--- config.mk ---
export PLATFORM = asap7
export DESIGN_NAME = step_scheduler
export DESIGN_NICKNAME = d
export VERILOG_FILES = /design/src/rtl/step_scheduler.sv
export SDC_FILE = /design/constraint.sdc
export NUM_CORES = 1
export LEC_CHECK = 0
export ABC_AREA = 1
export BUFFER_PORTS_ARGS = -buffer_cell BUFx2_ASAP7_75t_R
export CAP_MARGIN = 30
export CORE_MARGIN = 1
export CORE_UTILIZATION = 65
export CORNER = TC
export DETAILED_ROUTE_END_ITERATION = 8
export GPL_ROUTABILITY_DRIVEN = 0
export PLACE_DENSITY = 0.94
export SYNTH_ARGS = -nofsm -noshare
export SYNTH_HDL_FRONTEND = slang
export SYNTH_SLANG_ARGS = --single-unit
--- constraint.sdc ---
# times in ps, capacitances in fF
create_clock -name clk -period 1830 [get_ports clk]
set_input_delay 183 -clock clk [delete_from_list [all_inputs] [get_ports clk]]
set_output_delay 183 -clock clk [all_outputs]
set_load 2 [all_outputs]
--- src/rtl/step_scheduler.sv ---
// step_scheduler: game-flow controller for the dance game.
//   Issues one change_tick per beat to the arrow generator, latches the three
//   lane arrows it returns, judges presses inside a hit window and keeps
//   score / combo / lives.
// Ports:
//   clk, rst_n            clock, async active-low reset
//   start                 one-cycle game start pulse (honoured in IDLE/OVER)
//   n1..n3                generator arrows (0..3 direction, 4 = none)
//   press[2:0], dir1..3   per-lane press pulse and held direction
//   change_tick           registered strobe, high while tick_cnt = 0 in PLAY
//   target1..3            latched lane arrows
//   score/combo/lives     saturating game counters
//   beat_cnt, state       beats in current phase, 0 IDLE 1 COUNT 2 PLAY 3 OVER
//   game_over             state == OVER

// Per-lane target/pending tracking and hit/miss classification.
module step_scheduler_lane (
  input  logic       clk,
  input  logic       rst_n,
  input  logic       start_i,  // new game: clear target to "no arrow"
  input  logic       clr_i,    // drop pending without touching target
  input  logic       latch_i,  // capture generator arrow
  input  logic       win_i,    // hit window open (already gated by PLAY)
  input  logic       tmo_i,    // window just closed
  input  logic       press_i,
  input  logic [1:0] dir_i,
  input  logic [2:0] n_i,
  output logic [2:0] tgt_o,
  output logic       hit_o,
  output logic       miss_o
);
  logic [2:0] tgt_q, tgt_d;
  logic       pend_q, pend_d;

  always_comb begin
    hit_o  = pend_q && win_i && press_i && (dir_i == tgt_q[1:0]);
    miss_o = pend_q && ((win_i && press_i && (dir_i != tgt_q[1:0])) || tmo_i);
    tgt_d  = tgt_q;
    pend_d = pend_q;
    if (start_i) begin
      tgt_d  = 3'd4;
      pend_d = 1'b0;
    end else if (clr_i) begin
      pend_d = 1'b0;
    end else if (latch_i) begin
      tgt_d  = n_i;
      pend_d = (n_i != 3'd4);
    end else if (hit_o || miss_o) begin
      pend_d = 1'b0;
    end
  end

  always_ff @(posedge clk or negedge rst_n) begin
    if (!rst_n) begin
      tgt_q  <= 3'd4;
      pend_q <= 1'b0;
    end else begin
      tgt_q  <= tgt_d;
      pend_q <= pend_d;
    end
  end

  assign tgt_o = tgt_q;
endmodule

module step_scheduler #(
  parameter int BEAT_TICKS      = 25000000,
  parameter int WINDOW_TICKS    = 5000000,
  parameter int SONG_BEATS      = 64,
  parameter int LIVES           = 3,
  parameter int COUNTDOWN_BEATS = 4
) (
  input  logic        clk,
  input  logic        rst_n,
  input  logic        start,
  input  logic [2:0]  n1,
  input  logic [2:0]  n2,
  input  logic [2:0]  n3,
  input  logic [2:0]  press,
  input  logic [1:0]  dir1,
  input  logic [1:0]  dir2,
  input  logic [1:0]  dir3,
  output logic        change_tick,
  output logic [2:0]  target1,
  output logic [2:0]  target2,
  output logic [2:0]  target3,
  output logic [15:0] score,
  output logic [7:0]  combo,
  output logic [1:0]  lives,
  output logic [7:0]  beat_cnt,
  output logic [1:0]  state,
  output logic        game_over
);
  localparam int NUM_LANES = 3;
  localparam int TW        = $clog2(BEAT_TICKS);

  typedef enum logic [1:0] {S_IDLE = 2'd0, S_COUNT = 2'd1, S_PLAY = 2'd2, S_OVER = 2'd3} state_e;

  state_e        state_q, state_d;
  logic [TW-1:0] tick_q, tick_d;
  logic [7:0]    beat_q, beat_d;
  logic [15:0]   score_q, score_d;
  logic [7:0]    combo_q, combo_d;
  logic [1:0]    lives_q, lives_d;
  logic          change_tick_q, change_tick_d;

  logic [NUM_LANES-1:0][2:0] n_all, tgt_all;
  logic [NUM_LANES-1:0][1:0] dir_all;
  logic [NUM_LANES-1:0]      hit, miss;

  logic play_act, tick_wrap, song_end, lane_start, lane_clr;
  logic latch, win, tmo;
  logic [1:0]  hit_cnt, miss_cnt;
  logic [17:0] score_sum;
  logic [8:0]  combo_sum;

  assign n_all   = {n3, n2, n1};
  assign dir_all = {dir3, dir2, dir1};

  // Judging is suppressed in the cycle where lives has already hit 0.
  assign play_act   = (state_q == S_PLAY) && (lives_q != 2'd0);
  assign tick_wrap  = (int'(tick_q) == BEAT_TICKS - 1);
  assign song_end   = tick_wrap && (int'(beat_q) == SONG_BEATS);
  assign latch      = play_act && (int'(tick_q) == 1);
  assign win        = play_act && (int'(tick_q) >= 2) && (int'(tick_q) < WINDOW_TICKS + 2);
  assign tmo        = play_act && (int'(tick_q) == WINDOW_TICKS + 2);
  assign lane_start = ((state_q == S_IDLE) || (state_q == S_OVER)) && start;
  assign lane_clr   = (state_q == S_PLAY) && ((lives_q == 2'd0) || song_end);

  for (genvar i = 0; i < NUM_LANES; i++) begin : g_lane
    step_scheduler_lane u_lane (
      .clk     (clk),
      .rst_n   (rst_n),
      .start_i (lane_start),
      .clr_i   (lane_clr),
      .latch_i (latch),
      .win_i   (win),
      .tmo_i   (tmo),
      .press_i (press[i]),
      .dir_i   (dir_all[i]),
      .n_i     (n_all[i]),
      .tgt_o   (tgt_all[i]),
      .hit_o   (hit[i]),
      .miss_o  (miss[i])
    );
  end

  always_comb begin
    hit_cnt  = 2'd0;
    miss_cnt = 2'd0;
    for (int i = 0; i < NUM_LANES; i++) begin
      hit_cnt  = hit_cnt + 2'(hit[i]);
      miss_cnt = miss_cnt + 2'(miss[i]);
    end
    // Every hit in a cycle earns 10 + the combo from before that cycle.
    score_sum = {2'b00, score_q} + 18'(hit_cnt) * (18'd10 + 18'(combo_q));
    combo_sum = 9'(combo_q) + 9'(hit_cnt);
  end

  always_comb begin
    state_d = state_q;
    tick_d  = tick_q;
    beat_d  = beat_q;
    score_d = score_q;
    combo_d = combo_q;
    lives_d = lives_q;
    case (state_q)
      S_IDLE, S_OVER: begin
        tick_d = '0;
        if (start) begin
          state_d = S_COUNT;
          beat_d  = 8'd0;
          score_d = 16'd0;
          combo_d = 8'd0;
          lives_d = 2'(LIVES);
        end
      end
      S_COUNT: begin
        tick_d = tick_wrap ? '0 : tick_q + TW'(1);
        if (tick_wrap) begin
          if (int'(beat_q) == COUNTDOWN_BEATS - 1) begin
            state_d = S_PLAY;
            beat_d  = 8'd0;
          end else begin
            beat_d = beat_q + 8'd1;
          end
        end
      end
      S_PLAY: begin
        if (lives_q == 2'd0) begin
          state_d = S_OVER;
          tick_d  = '0;
        end else begin
          tick_d = tick_wrap ? '0 : tick_q + TW'(1);
          // beat_cnt steps in the change_tick cycle, so it reads 1..SONG_BEATS
          // over the body of each beat.
          if (tick_q == '0) beat_d = beat_q + 8'd1;
          score_d = (score_sum > 18'h0FFFF) ? 16'hFFFF : score_sum[15:0];
          if (miss_cnt != 2'd0)      combo_d = 8'd0;
          else if (combo_sum > 9'd255) combo_d = 8'hFF;
          else                       combo_d = combo_sum[7:0];
          lives_d = (lives_q > miss_cnt) ? lives_q - miss_cnt : 2'd0;
          if (song_end) begin
            state_d = S_OVER;
            tick_d  = '0;
          end
        end
      end
      default: state_d = S_IDLE;
    endcase
    change_tick_d = (state_d == S_PLAY) && (tick_d == '0);
  end

  always_ff @(posedge clk or negedge rst_n) begin
    if (!rst_n) begin
      state_q       <= S_IDLE;
      tick_q        <= '0;
      beat_q        <= 8'd0;
      score_q       <= 16'd0;
      combo_q       <= 8'd0;
      lives_q       <= 2'd0;
      change_tick_q <= 1'b0;
    end else begin
      state_q       <= state_d;
      tick_q        <= tick_d;
      beat_q        <= beat_d;
      score_q       <= score_d;
      combo_q       <= combo_d;
      lives_q       <= lives_d;
      change_tick_q <= change_tick_d;
    end
  end

  assign change_tick = change_tick_q;
  assign target1     = tgt_all[0];
  assign target2     = tgt_all[1];
  assign target3     = tgt_all[2];
  assign score       = score_q;
  assign combo       = combo_q;
  assign lives       = lives_q;
  assign beat_cnt    = beat_q;
  assign state       = state_q;
  assign game_over   = (state_q == S_OVER);
endmodule

--- asap7_excerpts/config.mk ---
# Some lines of asap7/config.mk
# The design's config.mk overrides what is set with ?=.
export DONT_USE_CELLS          = *x1p*_ASAP7* *xp*_ASAP7*
export DONT_USE_CELLS          += SDF* ICG*
export IO_PLACER_H             ?= M4
export IO_PLACER_V             ?= M5
export PLACE_DENSITY ?= 0.60
export MIN_ROUTING_LAYER       ?= M2
export MIN_CLK_ROUTING_LAYER   ?= M4
export MAX_ROUTING_LAYER       ?= M7
--- asap7_excerpts/tech.lef ---
# Some lines of asap7/lef/asap7_tech_1x_201209.lef
LAYER M2
  TYPE ROUTING ;
  DIRECTION HORIZONTAL ;
  WIDTH 0.018 ;
  PITCH 0.045 0.036 ;
END M2
LAYER M3
  TYPE ROUTING ;
  DIRECTION VERTICAL ;
  PITCH 0.036 ;
  WIDTH 0.018 ;
END M3
LAYER M4
  TYPE ROUTING ;
  DIRECTION HORIZONTAL ;
  PITCH 0.048 ;
  WIDTH 0.024 ;
END M4
LAYER M5
  TYPE ROUTING ;
  DIRECTION VERTICAL ;
  PITCH 0.048 ;
  WIDTH 0.024 ;
END M5
LAYER M6
  TYPE ROUTING ;
  DIRECTION HORIZONTAL ;
  PITCH 0.064 ;
  WIDTH 0.032 ;
END M6
LAYER M7
  TYPE ROUTING ;
  DIRECTION VERTICAL ;
  PITCH 0.064 ;
  WIDTH 0.032 ;
  TYPE ROUTING ;
  DIRECTION VERTICAL ;
END M7
# Some lines of asap7/lef/asap7sc7p5t_28_R_1x_220121a.lef
SITE asap7sc7p5t
  CLASS CORE ;
  SIZE 0.054 BY 0.270 ;
END asap7sc7p5t
--- asap7_excerpts/setRC.tcl ---
# Some lines of asap7/setRC.tcl
# Resistance in kohm and capacitance in fF, per um of wire. Final timing uses extracted values instead.
set_layer_rc -layer M2 -resistance 4.62311E-02 -capacitance 1.84542E-01
set_layer_rc -layer M3 -resistance 3.63251E-02 -capacitance 1.53955E-01
set_layer_rc -layer M4 -resistance 2.03083E-02 -capacitance 1.89434E-01
set_layer_rc -layer M5 -resistance 1.93005E-02 -capacitance 1.71593E-01
set_layer_rc -layer M6 -resistance 1.18619E-02 -capacitance 1.76146E-01
set_layer_rc -layer M7 -resistance 1.25311E-02 -capacitance 1.47030E-01
set_wire_rc -signal -resistance 3.23151E-02 -capacitance 1.73323E-01
set_wire_rc -clock -resistance 5.13971E-02 -capacitance 1.44549E-01
--- asap7_excerpts/cells.lib ---
/* Parts of the Liberty data used for synthesis and timing (excerpt, values as in the source). It
   holds, for a selection of cell families, the type with the most total area after synthesis of run
   1. Some cells of the worst setup path after layout of run 1 are included. Some of that path's
   arcs have their delay table, with only the index points near the path's slews and loads. Further
   tables are examples, with their first few index points only. All files have the units and
   conditions of the first. Other cells, attributes and tables are omitted. */
/* asap7/lib/NLDM/asap7sc7p5t_OA_RVT_TT_nldm_211120.lib.gz */
library (asap7sc7p5t_OA_RVT_TT_nldm_211120) {
  delay_model : table_lookup;
  capacitive_load_unit (1,ff);
  leakage_power_unit : "1pW";
  time_unit : "1ps";
  voltage_unit : "1V";
  nom_temperature : 25;
  nom_voltage : 0.7;
  operating_conditions (PVT_0P7V_25C) {
    process : 1;
    temperature : 25;
    voltage : 0.7;
  }
  lu_table_template (delay_template_7x7_x1) {
    variable_1 : input_net_transition;
    variable_2 : total_output_net_capacitance;
  }
  cell (OAI21x1_ASAP7_75t_R) {
    area : 0.11664;
    leakage_power () {
      value : 140.085;
    }
    pin (Y) {
      direction : output;
      function : "(!A1 * !A2) + (!B)";
      timing () {
        related_pin : "A2";
        timing_sense : negative_unate;
        timing_type : combinational;
        cell_rise (delay_template_7x7_x1) {
          index_1 ("20, 40, 80");
          index_2 ("0.72, 1.44, 2.88, 5.76");
          values ( \
            "14.1583, 17.2087, 22.8561, 34.0502", \
            "17.7709, 21.4119, 27.9083, 39.3948", \
            "22.9054, 27.3503, 35.5232, 49.1045" \
          );
        }
      }
    }
    pin (A1) {
      direction : input;
      capacitance : 1.1124;
      rise_capacitance : 1.1124;
      fall_capacitance : 1.09705;
    }
    pin (A2) {
      direction : input;
      capacitance : 0.952497;
      rise_capacitance : 0.952497;
      fall_capacitance : 0.952422;
    }
    pin (B) {
      direction : input;
      capacitance : 1.25069;
      rise_capacitance : 1.24855;
      fall_capacitance : 1.25069;
    }
  }
}
/* asap7/lib/NLDM/asap7sc7p5t_SEQ_RVT_TT_nldm_220123.lib */
library (asap7sc7p5t_SEQ_RVT_TT_nldm_220123) {
  lu_table_template (delay_template_7x7) {
    variable_1 : input_net_transition;
    variable_2 : total_output_net_capacitance;
  }
  power_lut_template (passive_power_template_7x1) {
    variable_1 : input_transition_time;
  }
  cell (DFFASRHQNx1_ASAP7_75t_R) {
    area : 0.37908;
    leakage_power () {
      value : 288.555;
    }
    pin (QN) {
      direction : output;
      function : "IQN";
      timing () {
        related_pin : "CLK";
        timing_sense : non_unate;
        timing_type : rising_edge;
        cell_fall (delay_template_7x7) {
          index_1 ("10, 20, 40");
          index_2 ("0.72, 1.44, 2.88");
          values ( \
            "54.0278, 59.8579, 68.9454", \
            "57.3852, 63.2169, 72.3062", \
            "63.0432, 68.8819, 77.9739" \
          );
        }
      }
    }
    pin (CLK) {
      direction : input;
      capacitance : 0.462899;
      rise_capacitance : 0.462899;
      fall_capacitance : 0.461096;
      internal_power () {
        when : "(!D * !RESETN * !SETN * !QN)";
        rise_power (passive_power_template_7x1) {
          index_1 ("5, 10");
          values ( \
            "0.267014, 0.264108" \
          );
        }
      }
    }
    pin (D) {
      direction : input;
      capacitance : 0.561679;
      rise_capacitance : 0.561679;
      fall_capacitance : 0.558755;
    }
    pin (RESETN) {
      direction : input;
      capacitance : 0.73979;
      rise_capacitance : 0.73979;
      fall_capacitance : 0.737324;
    }
    pin (SETN) {
      direction : input;
      capacitance : 1.07945;
      rise_capacitance : 1.07724;
      fall_capacitance : 1.07945;
    }
    ff (IQN,IQNN) {
      clear : "!SETN";
      clocked_on : "CLK";
      next_state : "!D";
      preset : "!RESETN";
    }
  }
}
/* asap7/lib/NLDM/asap7sc7p5t_SIMPLE_RVT_TT_nldm_211120.lib.gz */
library (asap7sc7p5t_SIMPLE_RVT_TT_nldm_211120) {
  lu_table_template (delay_template_7x7_x1) {
    variable_1 : input_net_transition;
    variable_2 : total_output_net_capacitance;
  }
  power_lut_template (power_template_7x7_x1) {
    variable_1 : input_transition_time;
    variable_2 : total_output_net_capacitance;
  }
  cell (AND2x2_ASAP7_75t_R) {
    area : 0.08748;
    pin (Y) {
      direction : output;
      function : "(A * B)";
      timing () {
        related_pin : "B";
        timing_sense : positive_unate;
        timing_type : combinational;
        cell_rise (delay_template_7x7_x1) {
          index_1 ("10, 20, 40");
          index_2 ("2.88, 5.76");
          values ( \
            "24.6474, 30.9179", \
            "27.6689, 33.958", \
            "32.8519, 39.2134" \
          );
        }
      }
    }
    pin (A) {
      direction : input;
      capacitance : 0.483326;
      rise_capacitance : 0.483326;
      fall_capacitance : 0.470103;
    }
    pin (B) {
      direction : input;
      capacitance : 0.526322;
      rise_capacitance : 0.526025;
      fall_capacitance : 0.526322;
    }
  }
  cell (NAND2x1_ASAP7_75t_R) {
    area : 0.08748;
    leakage_power () {
      value : 91.2355;
    }
    pin (Y) {
      direction : output;
      function : "(!A) + (!B)";
      internal_power () {
        related_pin : "B";
        rise_power (power_template_7x7_x1) {
          index_1 ("5, 10");
          index_2 ("0.72, 1.44");
          values ( \
            "0.193895, 0.201608", \
            "0.186267, 0.19231" \
          );
        }
      }
    }
    pin (A) {
      direction : input;
      capacitance : 0.990183;
      rise_capacitance : 0.990183;
      fall_capacitance : 0.953971;
    }
    pin (B) {
      direction : input;
      capacitance : 0.990331;
      rise_capacitance : 0.988843;
      fall_capacitance : 0.990331;
    }
  }
  cell (NAND3x1_ASAP7_75t_R) {
    area : 0.16038;
    pin (Y) {
      direction : output;
      function : "(!A) + (!B) + (!C)";
      timing () {
        related_pin : "A";
        timing_sense : negative_unate;
        timing_type : combinational;
        cell_fall (delay_template_7x7_x1) {
          index_1 ("20, 40, 80");
          index_2 ("0.72, 1.44, 2.88, 5.76");
          values ( \
            "10.548, 13.2876, 17.7969, 25.8329", \
            "13.0771, 16.8545, 22.8364, 32.2364", \
            "15.7842, 20.8201, 29.0211, 41.6064" \
          );
        }
      }
    }
    pin (A) {
      direction : input;
      capacitance : 1.29358;
      rise_capacitance : 1.29249;
      fall_capacitance : 1.29358;
    }
    pin (B) {
      direction : input;
      capacitance : 1.26033;
      rise_capacitance : 1.26033;
      fall_capacitance : 1.20717;
    }
    pin (C) {
      direction : input;
      capacitance : 1.208;
      rise_capacitance : 1.208;
      fall_capacitance : 1.14982;
    }
  }
  cell (NOR2x1_ASAP7_75t_R) {
    area : 0.08748;
    pin (Y) {
      direction : output;
      function : "(!A * !B)";
      timing () {
        related_pin : "B";
        timing_sense : negative_unate;
        timing_type : combinational;
        cell_rise (delay_template_7x7_x1) {
          index_1 ("5, 10, 20");
          index_2 ("2.88, 5.76");
          values ( \
            "16.8677, 28.0452", \
            "18.3724, 29.6078", \
            "21.623, 32.8967" \
          );
        }
      }
    }
    pin (A) {
      direction : input;
      capacitance : 1.00136;
      rise_capacitance : 0.963743;
      fall_capacitance : 1.00136;
    }
    pin (B) {
      direction : input;
      capacitance : 1.01718;
      rise_capacitance : 1.01718;
      fall_capacitance : 1.01471;
    }
  }
}
# After elaboration in Yosys (flattened, before gate mapping)
# Cells that the tools add are included.
# W data, S select, Z words.
[classes]
n_lt_le_gt_ge = 5
eq_ne = 23
muxes = 49
reduce_logical = 50
mul = 1
add_sub_neg = 10
[op_table]
columns = ["cell", "count"]
rows = [
  ["$mux W25", 3],
  ["$pmux W25 S3", 1],
  ["$mux W8", 8],
  ["$logic_not A25 Y1", 2],
  ["$mux W16", 3],
  ["$pmux W16 S2", 1],
  ["$logic_and A1 B1 Y1", 27],
  ["$mux W3", 9],
  ["$add A25 B1 Y25 const B", 1],
  ["$eq A25 B2 Y1 const B", 1],
  ["$eq A25 B24 Y1 const B", 1],
  ["$eq A25 B25 Y1 const B", 1],
  ["$ge A25 B2 Y1 const B", 1],
  ["$lt A25 B23 Y1 const B", 1],
  ["$pmux W8 S3", 1],
  ["$add A16 B11 Y17", 1],
  ["$gt A17 B16 Y1 const B", 1],
  ["$mux W2", 8],
  ["$pmux W8 S2", 1],
  ["$mux W1", 12],
  ["$reduce_bool A4 Y1", 3],
  ["$mul A2 B9 Y11", 1],
  ["$add A4 B8 Y9 const A", 1],
  ["$add A8 B2 Y9", 1],
  ["24 further kinds", 48],
]
[word_totals]
elab_cells = 151
register_bits = 74
in_bits = 21
output_inout_bits = 47

# Depth between registers and ports, before layout
# Gate-level depths: netlist of run 1.
[logic_depth]
ltp_word = 15
depth_mapped = 30
mapped_depth_nobuf = 28

# By module
# A second synthesis of run 1 with hierarchy kept.
[hier_totals]
hier_cells = 721
area_unflattened_um2 = 89.827
[by_module_without_submodules]
columns = ["mod", "area_each_um2", "n_inst", "seq_area_each_um2", "cells_per_inst"]
rows = [
  ["step_scheduler", 76.443, 1, 23.503, 613],
  ["step_scheduler_lane", 4.461, 3, 1.516, 36],
]

# Least setup slack after synthesis of run 1
# OpenSTA, ideal clock, no wires.
[synth_path]
path_kind = "reg-to-reg"
from = "register state_q[1] (netlist: state[1])"
to = "register score_q[12] (netlist: score[12])"
setup_ps = 8.3
t_required_ps = 1821.7
stages_incl_launch_ff = 29
path_buffers = 1
setup_slack_ps = 957.9
arrival_ps = 863.8
period_less_slack_ps = 872.1
cell_sequence = "DFFASRHQNx1 INVx1 NAND2x1 INVx1 NAND2x1 OR3x1 AO221x1 NOR2x1 NAND3x1 INVx1 AND2x2 INVx1 FAx1 INVx1 NOR2x1 FAx1 INVx1 FAx1 NOR2x1 OAI21x1 NOR2x1 OA21x2 INVx1 NOR3x1 OAI21x1 NOR2x2 BUFx12f OAI21x1 OAI21x1"
[synth_via]
elab_chain_cells = 15
elab_cells_between_ends = 28
classes_between = "3 x add/sub; 1 x mul; 1 x order compare; 4 x eq/ne; 3 x mux; 16 x reduce/logical"
[synth_rtl]
columns = ["item", "line", "rtl"]
rows = [
  ["start, declared", "99", "state_e state_q, state_d;"],
  ["start signal, assigned", "224", "state_q <= state_d;"],
  ["$eq A2 B2 Y1", "121, 167", ""],
  ["$logic_and A1 B1 Y1", "121", "assign play_act = (state_q == S_PLAY) && (lives_q != 2'd0);"],
  ["$logic_and A1 B1 Y1 (2 in a row)", "125", "assign win = play_act && (int'(tick_q) >= 2) && (int'(tick_q) < WINDOW_TICKS + 2);"],
  ["$logic_and A1 B1 Y1 (3 in a row)", "36", "hit_o = pend_q && win_i && press_i && (dir_i == tgt_q[1:0]);"],
  ["$add A1 B1 Y2", "152", "hit_cnt = hit_cnt + 2'(hit[i]);"],
  ["$add A2 B1 Y2", "152", ""],
  ["$mul A2 B9 Y11", "156", "score_sum = {2'b00, score_q} + 18'(hit_cnt) * (18'd10 + 18'(combo_q));"],
  ["$add A16 B11 Y17", "156", ""],
  ["$gt A17 B16 Y1", "198", "score_d = (score_sum > 18'h0FFFF) ? 16'hFFFF : score_sum[15:0];"],
  ["$mux W16", "198", ""],
  ["$mux W16", "190", "if (lives_q == 2'd0) begin"],
  ["$pmux W16 S2", "167", "case (state_q)"],
  ["end signal, assigned", "227", "score_q <= score_d;"],
  ["end, declared", "102", "logic [15:0] score_q, score_d;"],
]
# Several ways; a longest one is shown, not always the timed one. The select of a mux whose other input is x is not followed.
# A chain may end at the register's enable or synchronous reset.

# Worst setup path in the final report of run 1
# Same ends and word-level chain as after synthesis.

# The excerpt's cells in the synthesized netlist of run 1
[synth_cell_usage]
columns = ["lib_cell", "count", "total_area_um2"]
rows = [
  ["DFFASRHQNx1", 74, 28.052],
  ["NAND2x1", 86, 7.523],
  ["OAI21x1", 53, 6.182],
  ["NOR2x1", 70, 6.124],
  ["AND2x2", 41, 3.587],
  ["NAND3x1", 8, 1.283],
  ["types not in the excerpt (32)", 380, 33.432],
  ["total", 712, 86.182],
]

# Slew, load and delay along the final worst setup path of run 1
# With extracted wires. A load is pins plus wire; the timer also models wire resistance, so a delay can differ from the table's value at that load.
[layout_launch]
path_kind = "reg-to-reg"
launch_clock_arrival_ps = 65.3
[layout_arcs]
columns = ["lib_cell", "arc", "edge_in_out", "wire_delay_in_ps", "in_slew_ps", "load_cap_fF", "arc_delay_ps"]
rows = [
  ["DFFASRHQNx1", "CLK->QN", "rise->fall", 0.0, 25.8, 2.85, 73.6],
  ["INVx1", "A->Y", "fall->rise", 0.2, 38.2, 3.58, 30.3],
  ["NAND2x1", "B->Y", "rise->fall", 0.4, 39.6, 5.11, 30.2],
  ["INVx1", "A->Y", "fall->rise", 0.3, 42.0, 2.29, 25.6],
  ["NAND2x1", "B->Y", "rise->fall", 0.2, 30.5, 1.78, 16.3],
  ["OR3x1", "A->Y", "fall->fall", 0.2, 19.6, 0.53, 28.6],
  ["AO221x1", "C->Y", "fall->fall", 0.0, 10.8, 1.06, 32.4],
  ["NOR2x1", "B->Y", "fall->rise", 0.1, 14.4, 4.90, 27.5],
  ["NAND3x1", "A->Y", "rise->fall", 0.3, 48.1, 1.86, 19.4],
  ["INVx1", "A->Y", "fall->rise", 0.2, 25.1, 0.55, 11.7],
  ["AND2x2", "B->Y", "rise->rise", 0.0, 12.3, 4.22, 28.1],
  ["INVx1", "A->Y", "rise->fall", 0.4, 24.3, 4.10, 23.7],
  ["[... 5 more ...]", "--", "--", "--", "--", "--", "--"],
  ["INVx1", "A->Y", "rise->fall", 0.1, 68.2, 2.71, 29.5],
  ["FAx1", "A->CON", "fall->rise", 0.3, 34.2, 2.13, 39.0],
  ["NOR2x1", "A->Y", "rise->fall", 0.1, 57.5, 1.09, 23.1],
  ["OAI21x1", "A2->Y", "fall->rise", 0.1, 22.8, 2.18, 20.7],
  ["NOR2x1", "B->Y", "rise->fall", 0.1, 27.7, 0.85, 13.7],
  ["OA21x2", "A1->Y", "fall->fall", 0.1, 15.6, 2.54, 29.0],
  ["INVx1", "A->Y", "fall->rise", 0.3, 15.4, 1.33, 13.0],
  ["NOR3x1", "B->Y", "rise->fall", 0.1, 15.9, 2.42, 19.9],
  ["OAI21x1", "A2->Y", "fall->rise", 0.3, 29.4, 5.66, 35.7],
  ["NOR2x2", "B->Y", "rise->fall", 1.1, 58.5, 17.89, 52.2],
  ["OAI21x1", "A1->Y", "fall->rise", 1.2, 75.0, 1.31, 29.0],
  ["OAI21x1", "B->Y", "rise->fall", 0.1, 33.0, 0.62, 14.3],
]
[layout_path_end]
arrival_ps = 1030.2
t_required_ps = 1887.1
setup_slack_ps = 857.0

==> flow_metrics.py, run 1 <==
metrics = {
    "status": {
        "status": "finished clean",
    },
    "global_route": {
        "grt_first_pass_wirelength_mm": 2.820,
        "grt_util_all_layers_pct": 11.89,
        "gr-total-overflow": 0,
        "grt_max_degree": 45,
        "grt_pass1_vias": 6104,
    },
    "clock_tree": {
        "post-cts-setup-buffers": 0,
        "clock_path_buffers": 2,
        "path_clk_slew_ps": 27,
        "cts_buffers": 9,
        "ctsResizeCount": 0,
        "clockRootBuffer": "BUFx4",
        "cts_hold_buffers": 0,
        "htree_levels": 3,
        "cts_tree": "built",
        "clk_latency_ps": 67,
        "cts.sinks": 74,
    },
    "pwr": {
        "combPwrFrac_pct": 26.0,
        "ir_worst_vdd_v": 0.0004251,
        "power_frac_seq_pct": 43.0,
        "p_sw_share_pct": 40.23,
        "power_switching_w": 0.00003956,
        "clkPwrFrac_pct": 31.0,
        "p_int_w": 0.00005869,
        "power.total_w": 0.00009833,
        "leakagePower_nw": 80.40,
        "power_density_mw_per_mm2": 1013,
    },
    "layout": {
        "multi_input_area_um2": 50.64,
        "antenna_cells": 0,
        "drive_gt1_share_pct": 23.89,
        "fill_cells": 640,
        "areaGrowthSynthToFinish_pct": 12.59,
        "regArea_um2": 28.05,
        "finalInstanceArea_um2": 97.03,
        "final_nets": 882,
        "finish.utilization_pct": 74.74,
    },
    "route": {
        "drcViolationCount": 0,
        "ant_nets": 0,
        "routedWlPerCell_um": 1.842,
        "drtIter0Drc": 103,
        "viasPerCell": 7.037,
        "dr.pass1.iters": 4,
        "vias": 6601,
        "wirelength_mm": 1.728,
    },
    "synthesis": {
        "synth_top_area_share_pct": 32.55,
        "synthTopCellsByCount": "INVx1 (125), NAND2x1 (86), DFFASRHQNx1 (74)",
        "syn_inst": 712,
        "ys.flop_type": "DFFASRHQNx1",
        "async_reset_ff_share_pct": 100.0,
        "synth-seq-area-share_pct": 32.55,
        "yosysMostFrequentCell": "INVx1",
        "syn_area_per_cell_um2": 0.1210,
        "synth.yosys.warnings": 1,
        "ys_ff_latch": 74,
        "ys_top_cells_by_area": "DFFASRHQNx1 (33%), NAND2x1 (8.7%), OAI21x1 (7.2%)",
        "synthesis.area_um2": 86.18,
        "yosys.area.top_type": "DFFASRHQNx1",
        "synth_cell_type_count": 38,
    },
    "placement": {
        "placed_area_um2": 95.46,
        "portBuffers": 67,
        "dp_slack_ps": 887.4,
        "hpwl_mm": 1.376,
    },
    "worst_hold_path": {
        "hold_path.class": "reg2reg",
    },
    "worst_setup_path": {
        "crit_path_end_kind": "register",
        "critPathMaxFanout": 14,
        "startpoint_type": "register",
        "crit_type": "reg2reg",
        "arrival_ps": 1030,
        "cp.required_ps": 1887,
    },
    "timing": {
        "fin_crit_sh_pct": 53.17,
        "layout_min_cycle_time_ps": 973.0,
        "slew_violations": 0,
        "finalSetupViolCount": 0,
        "max_slew_margin_pct": 20.52,
        "finalHoldViolations": 0,
        "setup_ws_ps": 857.0,
        "finalClockSkew_ps": 5.532,
        "rsz0062_at_grt": "no",
        "tns_ps": 0,
        "timing.fmax_ghz": 1.028,
        "worst_pin_slew_ps": 254.3,
    },
    "floorplanning": {
        "start_util_pct": 66.39,
        "rows": 42,
        "dieArea_um2": 182.6,
        "ios": 68,
        "core_um2": 129.8,
        "fp.dieH_um": 13.51,
        "die_w_um": 13.51,
    },
    "run": {
        "maxCapViolCount": 0,
    },
}
## placed cells by master (no fill, tap or decap), drive strengths merged, types with 5 or more instances in the layout
cell,instances
INV,141
NAND2,90
BUF,78
DFFASRHQN,74
TIEHI,74
NOR2,73
OAI21,53
AND3,45
AND2,41
AO21,35
OA21,29
AOI21,20
XOR2,19
OR3,16
FA,12
AND4,9
NAND3,9
OR5,5
AND5,5
## sequential cells by signal, summed over array words and instances, names as in the netlist
register              flops
score                    16
beat_cnt                  8
tick_q                   25
lives                     2
g_lane.u_lane.pend_q      3
g_lane.u_lane.tgt_o       9
combo                     8
change_tick               1
state                     2
## metal layers
| metal | track usage (%) | vias to the layer above | wire length [µm] |
|---|---|---|---|
| M1 | - | 2459 | - |
| M2 | 27.22 | 3567 | 575 |
| M3 | 24.92 | 518 | 881 |
| M4 | 2.870 | 57 | 223 |
| M5 | 3.070 | 0 | 48 |
| M6 | 0 | 0 | 0 |
| M7 | 0 | - | 0 |
## final timing paths
check | from | endpoint | slack, ps | cells after the start
max in group asynchronous | rst_n | tick_q[14] | 1569 | 2
setup / recovery | state[1] | score[12] | 857 | 27
min in group asynchronous | rst_n | combo[2] | 132 | 1
setup reg to reg | state[1] | score[12] | 857 | 27
hold reg to reg | g_lane[2].u_lane.pend_q | g_lane[2].u_lane.pend_q | 57 | 1
hold / removal | g_lane[2].u_lane.pend_q | g_lane[2].u_lane.pend_q | 57 | 1
## final cells by class
type,instances,area share (%)
Sequential cell,74,28.91
Inverter,134,6.206
Timing Repair Buffer,69,5.214
Tap cell,84,2.524
Multi-Input combinational cell,487,52.19
Clock buffer,9,0.9467
Clock inverter,7,0.6762
Tie cell,74,3.336
## cells by family (layout without fill, tap and decap cells)
kind of cell / Yosys count / in the layout / synth area share (%)
fa+ha+maj: 14 / 14 / 3.147
flops: 74 / 74 / 32.55
other cells: 1 / 74 / 0.05075
simple gates: 303 / 303 / 32.94
compound gates: 149 / 149 / 18.76
buf+inv: 150 / 219 / 8.645
xor+xnor: 21 / 21 / 3.908
## power groups by stage
stage / Clock (W) / Combinational [W] / Sequential [W]
after floorplan: 0 / 0.0000218 / 0.0000412
final: 0.0000304 / 0.0000256 / 0.0000423
after global routing: 0.0000323 / 0.0000267 / 0.0000426
after detailed placement: 0 / 0.0000253 / 0.0000432
after CTS: 0.0000305 / 0.0000254 / 0.0000422
after global placement: 0 / 0.0000246 / 0.0000431
## worst max-delay path: stages, from the launching register on
cell	delay [ps]
DFFASRHQNx1	74
INVx1	30
NAND2x1	30
INVx1	26
NAND2x1	16
OR3x1	29
AO221x1	32
NOR2x1	28
NAND3x1	19
INVx1	12
AND2x2	28
INVx1	24
FAx1	126
INVx1	66
NOR2x1	34
FAx1	65
INVx1	29
FAx1	39
NOR2x1	23
OAI21x1	21
NOR2x1	14
OA21x2	29
INVx1	13
NOR3x1	20
OAI21x1	36
NOR2x2	52
OAI21x1	29
OAI21x1	14
## stage by stage
stage / hold slack (ps) / instances
detailed placement: 57.38 / 922
global route: 58.59 / 938
finish: 57.11 / 938
floorplan: 54.77 / 785
CTS: 56.82 / 938
global placement: 56.96 / 922
Power figures use the tool's default switching activity.
==> run 2: changes to the inputs <==
--- a/config.mk
+++ b/config.mk
@@ -9,11 +9,11 @@
 export BUFFER_PORTS_ARGS = -buffer_cell BUFx2_ASAP7_75t_R
 export CAP_MARGIN = 30
 export CORE_MARGIN = 1
-export CORE_UTILIZATION = 65
+export CORE_UTILIZATION = 55
 export CORNER = TC
 export DETAILED_ROUTE_END_ITERATION = 8
 export GPL_ROUTABILITY_DRIVEN = 0
-export PLACE_DENSITY = 0.94
+export PLACE_DENSITY = 0.86
 export SYNTH_ARGS = -nofsm -noshare
 export SYNTH_HDL_FRONTEND = slang
 export SYNTH_SLANG_ARGS = --single-unit
==> constraint.sdc (replaced) <==
# times in ps, capacitances in fF
create_clock -name clk -period 870 [get_ports clk]
set_input_delay 87 -clock clk [delete_from_list [all_inputs] [get_ports clk]]
set_output_delay 87 -clock clk [all_outputs]
set_load 2 [all_outputs]
==> flow_metrics.py, run 2 (synthesized netlist as in run 1, its figures left out) <==
metrics = {
    "route": {
        "routedWlPerCell_um": 1.708,
        "m3_length_um": 873,
        "wirelength_mm": 1.635,
        "viasPerCell": 6.664,
        "drtIter0Drc": 161,
        "ant_nets": 0,
        "vias": 6377,
        "m2Wirelength_um": 550,
        "m4WireLength_um": 153,
        "dr.pass1.iters": 3,
        "drcViolationCount": 0,
    },
    "pwr": {
        "p_int_w": 0.0001250,
        "power_frac_seq_pct": 42.4,
        "ir_worst_vdd_v": 0.001186,
        "power_density_mw_per_mm2": 2116,
        "power.total_w": 0.0002095,
        "power_switching_w": 0.00008445,
        "clkPwrFrac_pct": 32.0,
        "combPwrFrac_pct": 25.6,
        "p_sw_share_pct": 40.30,
        "leakagePower_nw": 83.73,
    },
    "worst_setup_path": {
        "rr_startpoint": "state[1]",
        "crit_type": "reg2reg",
        "path_buf_inv": 9,
        "r2r_end": "score[7]",
        "r2r_cells": 29,
        "cpPeakStageDelay_ps": 76,
        "critical-path-top-delay-family": "simple AND/OR/NAND/NOR gates",
        "crit_path_end_kind": "register",
        "startpoint_type": "register",
        "cp.depth": 29,
        "arrival_ps": 889,
        "reg2reg_slack_ps": 40,
        "cp.required_ps": 929,
        "crit_top_cell": "INVx1",
        "cp_slowest_cell": "FAx1",
        "cp-startpoint": "state[1]",
        "critPathMaxFanout": 8,
    },
    "clock_tree": {
        "htree_levels": 3,
        "cts_hold_buffers": 0,
        "clockRootBuffer": "BUFx4",
        "clock_path_buffers": 2,
        "cts_buffers": 9,
        "ctsResizeCount": 0,
        "clk_latency_ps": 67,
        "cts.sinks": 74,
        "cts_tree": "built",
        "path_clk_slew_ps": 27,
    },
    "global_route": {
        "gr-total-overflow": 0,
        "grt_pass1_vias": 5828,
        "grt_max_degree": 46,
        "grt_first_pass_wirelength_mm": 2.651,
        "grt_util_all_layers_pct": 9.650,
    },
    "timing": {
        "finalHoldViolations": 0,
        "fin_crit_sh_pct": 95.36,
        "slew_violations": 0,
        "max_slew_margin_pct": 68.02,
        "worst_pin_slew_ps": 102.3,
        "timing.fmax_ghz": 1.205,
        "finalSetupViolCount": 0,
        "rsz0062_at_grt": "no",
        "finalClockSkew_ps": 4.772,
        "layout_min_cycle_time_ps": 829.7,
        "setup_ws_ps": 40.34,
    },
    "status": {
        "status": "finished clean",
    },
    "worst_hold_path": {
        "worstHoldStart": "n1[0]",
        "hold_path.class": "in2reg",
        "min_to": "g_lane[0].u_lane.pend_q",
        "whs_path_depth": 3,
    },
    "placement": {
        "placed_cells": 934,
        "dp_slack_ps": -31.95,
        "hpwl_mm": 1.306,
        "portBuffers": 67,
        "placed_area_um2": 96.39,
    },
    "layout": {
        "antenna_cells": 0,
        "layout_common_cells": "INVx1 (125), NAND2x1 (86), DFFASRHQNx1 (74), TIEHIx1 (74), NOR2x1 (70)",
        "fin_cells": 957,
        "largest_register_ffs": 25,
        "regMostFlops": "tick_q",
        "final_common_cell": "INVx1",
        "final_nets": 893,
        "drive_gt1_share_pct": 24.86,
        "finalInstanceArea_um2": 99.01,
        "areaGrowthSynthToFinish_pct": 14.89,
    },
    "floorplanning": {
        "ios": 68,
        "rows": 46,
        "start_util_pct": 55.63,
        "dieArea_um2": 210.7,
        "die_w_um": 14.52,
        "core_um2": 154.9,
        "fp.dieH_um": 14.52,
    },
    "run": {
        "maxCapViolCount": 0,
    },
}
run 2: cell types whose count changed in the layout (fill, tap and decap cells not counted), sizes merged:
cell,change
BUF,+11
CKINVDC,+1
INV,-1
run 2: layout make-up:
| cell class | count | area [µm²] |
|---|---|---|
| tap | 92 | 2.683 |
| fill | 828 | 55.91 |
| multi-input combinational | 487 | 50.64 |
| clock inverter | 7 | 0.9769 |
| inverter | 134 | 6.022 |
| clock buffer | 9 | 0.9185 |
| sequential | 74 | 28.05 |
| timing repair buffer | 80 | 6.488 |
| tie | 74 | 3.237 |
run 2: power by group through the flow:
stage / Combinational [W] / Sequential, W / Clock, W
finish: 0.0000535 / 0.0000889 / 0.0000671
CTS: 0.0000533 / 0.0000888 / 0.0000679
global placement: 0.0000521 / 0.0000909 / 0
detailed placement: 0.0000531 / 0.0000908 / 0
global route: 0.0000564 / 0.0000896 / 0.0000715
floorplan: 0.0000458 / 0.0000866 / 0
run 2: through the flow:
stage	hold WS [ps]	setup TNS (ps)	util [%]
floorplan	54.77	0	-
global placement	56.91	-152.0	61.93
detailed placement	58.33	-398.2	62.22
CTS	40.84	0	63.55
global route	36.59	0	63.91
finish	43.08	0	63.91
run 2: worst max path at each step:
stage,to
finish,score[7]
global route,score[7]
CTS,score[12]
detailed placement,score[12]
global placement,score[10]
floorplan,score[12]
run 2: worst reg2reg max path: cells and delay by family (launching register included):
family / cells / stage delay, ps
and+or+nand+nor: 11 / 235
buffers and inverters: 9 / 200
AOI/OAI and AO/OA: 6 / 146
adders and majority gates: 3 / 171
DFF: 1 / 71
run 2: per-layer routing:
metal,vias up,share of wire [%],GRT usage [%]
M1,2481,-,-
M2,3472,34,20.84
M3,354,53,20.75
M4,70,9.4,1.962
M5,0,3.5,3.206
M6,0,0,0
M7,-,0,0
run 2: repair_timing:
item,in CTS,in global routing
pin swaps,0,2
setup buffers,2,5
setup endpoints to repair,14,14
==> run 3: changes to the inputs <==
==> config.mk (replaced) <==
export PLATFORM = asap7
export DESIGN_NAME = step_scheduler
export DESIGN_NICKNAME = d
export VERILOG_FILES = /design/src/rtl/step_scheduler.sv
export SDC_FILE = /design/constraint.sdc
export NUM_CORES = 1
export LEC_CHECK = 0
export BUFFER_PORTS_ARGS = -buffer_cell BUFx2_ASAP7_75t_R
export CAP_MARGIN = 30
export CORE_ASPECT_RATIO = 2
export CORE_MARGIN = 1
export CORE_UTILIZATION = 54
export CORNER = TC
export DETAILED_ROUTE_END_ITERATION = 8
export GPL_ROUTABILITY_DRIVEN = 0
export PLACE_DENSITY = 0.85
export SYNTH_ARGS = -nofsm -noshare
export SYNTH_HDL_FRONTEND = slang
export SYNTH_HIERARCHICAL = 1
export SYNTH_MINIMUM_KEEP_SIZE = 0
export SYNTH_SLANG_ARGS = --single-unit
==> flow_metrics.py, run 3 <==
metrics = {
    "status": {
        "status": "finished clean",
    },
    "timing": {
        "rsz0062_at_grt": "no",
        "timing.fmax_ghz": 1.187,
        "slew_violations": 0,
        "worst_pin_slew_ps": 137.4,
        "max_slew_margin_pct": 57.07,
        "layout_min_cycle_time_ps": 842.5,
        "holdWs_ps": 44.86,
        "fin_crit_sh_pct": 96.84,
        "setup_ws_ps": 27.53,
        "finalClockSkew_ps": 5.489,
        "finalSetupViolCount": 0,
        "finalHoldViolations": 0,
    },
    "layout": {
        "regMostFlops": "tick_q",
        "finish.utilization_pct": 65.83,
        "multi_input_area_um2": 48.65,
        "antenna_cells": 0,
        "finalInstanceArea_um2": 98.90,
        "fill_cells": 779,
        "regArea_um2": 28.05,
        "final_nets": 840,
        "final_common_cell": "INVx1",
        "largest_register_ffs": 25,
        "areaGrowthSynthToFinish_pct": 19.17,
        "layout_common_cells": "INVx1 (89), DFFASRHQNx1 (74), TIEHIx1 (74)",
        "drive_gt1_share_pct": 33.29,
    },
    "synthesis": {
        "synth-seq-area-share_pct": 33.80,
        "synth_top_area_share_pct": 33.80,
        "synth_cell_type_count": 37,
        "synth.yosys.warnings": 35,
        "ys.flop_type": "DFFASRHQNx1",
        "syn_area_per_cell_um2": 0.1295,
        "synthTopCellsByCount": "INVx1 (91), DFFASRHQNx1 (74), AO21x1 (58)",
        "ys_top_cells_by_area": "DFFASRHQNx1 (34%), AO21x1 (6.1%), INVx1 (4.8%)",
        "async_reset_ff_share_pct": 100.0,
        "ys_ff_latch": 74,
        "syn_inst": 641,
        "yosys.area.top_type": "DFFASRHQNx1",
        "synthesis.area_um2": 82.99,
        "yosysMostFrequentCell": "INVx1",
    },
    "route": {
        "drcViolationCount": 0,
        "ant_nets": 0,
        "routedWlPerCell_um": 2.032,
        "drtIter0Drc": 208,
        "viasPerCell": 7.125,
        "wirelength_mm": 1.914,
        "dr.pass1.iters": 4,
        "vias": 6712,
    },
    "global_route": {
        "grt_pass1_vias": 6420,
        "grt_max_degree": 44,
        "grt_first_pass_wirelength_mm": 3.030,
        "gr-total-overflow": 0,
        "grt_util_all_layers_pct": 11.44,
    },
    "worst_setup_path": {
        "cpPeakStageDelay_ps": 63,
        "crit_path_end_kind": "register",
        "rr_startpoint": "tick_q[5]",
        "cp-startpoint": "tick_q[5]",
        "cp.required_ps": 930,
        "crit_type": "reg2reg",
        "reg2reg_slack_ps": 28,
        "r2r_end": "score[14]",
        "critPathMaxFanout": 6,
        "arrival_ps": 903,
        "crit_end": "score[14]",
        "cp_slowest_cell": "DFFASRHQNx1",
        "startpoint_type": "register",
        "r2r_cells": 25,
    },
    "floorplanning": {
        "ios": 68,
        "dieArea_um2": 210.2,
        "rows": 64,
        "core_um2": 150.2,
        "start_util_pct": 55.24,
        "fp.dieH_um": 19.53,
        "die_w_um": 10.77,
    },
    "pwr": {
        "power_density_mw_per_mm2": 2689,
        "ir_worst_vdd_v": 0.001214,
        "leakagePower_nw": 85.31,
        "power.total_w": 0.0002659,
    },
    "clock_tree": {
        "path_clk_slew_ps": 26,
        "clock_path_buffers": 2,
        "cts.sinks": 74,
        "clockRootBuffer": "BUFx4",
        "clk_latency_ps": 66,
        "htree_levels": 3,
        "cts_buffers": 9,
        "cts_hold_buffers": 0,
        "cts_tree": "built",
    },
    "placement": {
        "portBuffers": 67,
        "hpwl_mm": 1.571,
        "dp_slack_ps": -60.63,
        "placed_area_um2": 96.78,
    },
    "run": {
        "maxCapViolCount": 0,
    },
    "worst_hold_path": {
        "hold_path.class": "in2async",
    },
}
-- run 3: cell types whose count changed in the layout (fill, tap and decap cells not counted), moves of 10 or more --
cell     before  now
NAND2x1      86   42
XNOR2x2       2   18
OA21x2       29   19
AND2x2       41   22
OAI21x1      53   16
INVx1       125   89
NOR2x1       70   20
OA211x2       2   17
AO32x1        2   16
OR2x2         4   25
BUFx3        10   41
AO21x1       34   58
-- run 3: stage by stage --
stage / cells / TNS [ps]
4_1_cts: 938 / 0
3_5_place_dp: 920 / -686.0
6_report: 942 / 0
3_3_place_gp: 918 / -335.3
2_1_floorplan: 711 / 0
5_1_grt: 942 / 0
-- run 3: timing repair --
item,in CTS,in global routing
endpoints found under the setup margin,16,12
setup buffers,2,4
pin swaps,1,3
gates resized for setup,0,1
-- run 3: kinds of logic after synthesis --
family	synth area share [%]
AO/OA/AOI/OAI	23.82
XOR/XNOR	5.798
adder cells (fa/ha/maj)	2.934
buffers and inverters	7.449
flip-flops	33.80
other	0.2108
AND/OR/NAND/NOR	25.98
-- run 3: layout make-up --
type	count	area share, %
clock buffer	12	1.283
multi-input combinational	440	49.20
tie	74	3.273
clock inverter	4	0.3096
inverter	100	4.585
tap	128	3.774
timing repair buffer	110	9.214
sequential	74	28.37
-- run 3: how the worst min path moves through the flow --
stage / from / end / slack [ps] / cells past startpoint
2_1_floorplan: combo[0] / combo[0] / 59 / 1
3_3_place_gp: score[15] / score[15] / 61 / 1
3_5_place_dp: score[15] / score[15] / 62 / 1
4_1_cts: rst_n / change_tick / 46 / 2
5_1_grt: rst_n / change_tick / 41 / 2
6_report: rst_n / tick_q[20] / 45 / 2
-- run 3: per-layer routing --
layer  routed length, µm  GRT usage, %  share of wire, %
M2                   474         18.55                25
M3                  1194         28.65                62
M4                   142         2.328               7.4
M5                   102         4.770               5.3
M6                     0             0                 0
M7                     0             0                 0
-- run 3: worst max-delay path, delay by kind of cell (launching register included) --
kind	cells	cell delay, ps
flops	1	63
buf+inv	4	95
simple gates	8	247
compound gates	9	252
fa+ha+maj	4	173
-- run 3: power breakdown --
| group | internal (W) | leakage (nW) | switching [W] |
|---|---|---|---|
| clock | 0.0000275 | 1.85 | 0.0000365 |
| combinational | 0.0000508 | 72.1 | 0.0000526 |
| sequential | 0.0000859 | 11.3 | 0.0000124 |
| total | 0.000164 | 85.3 | 0.000102 |
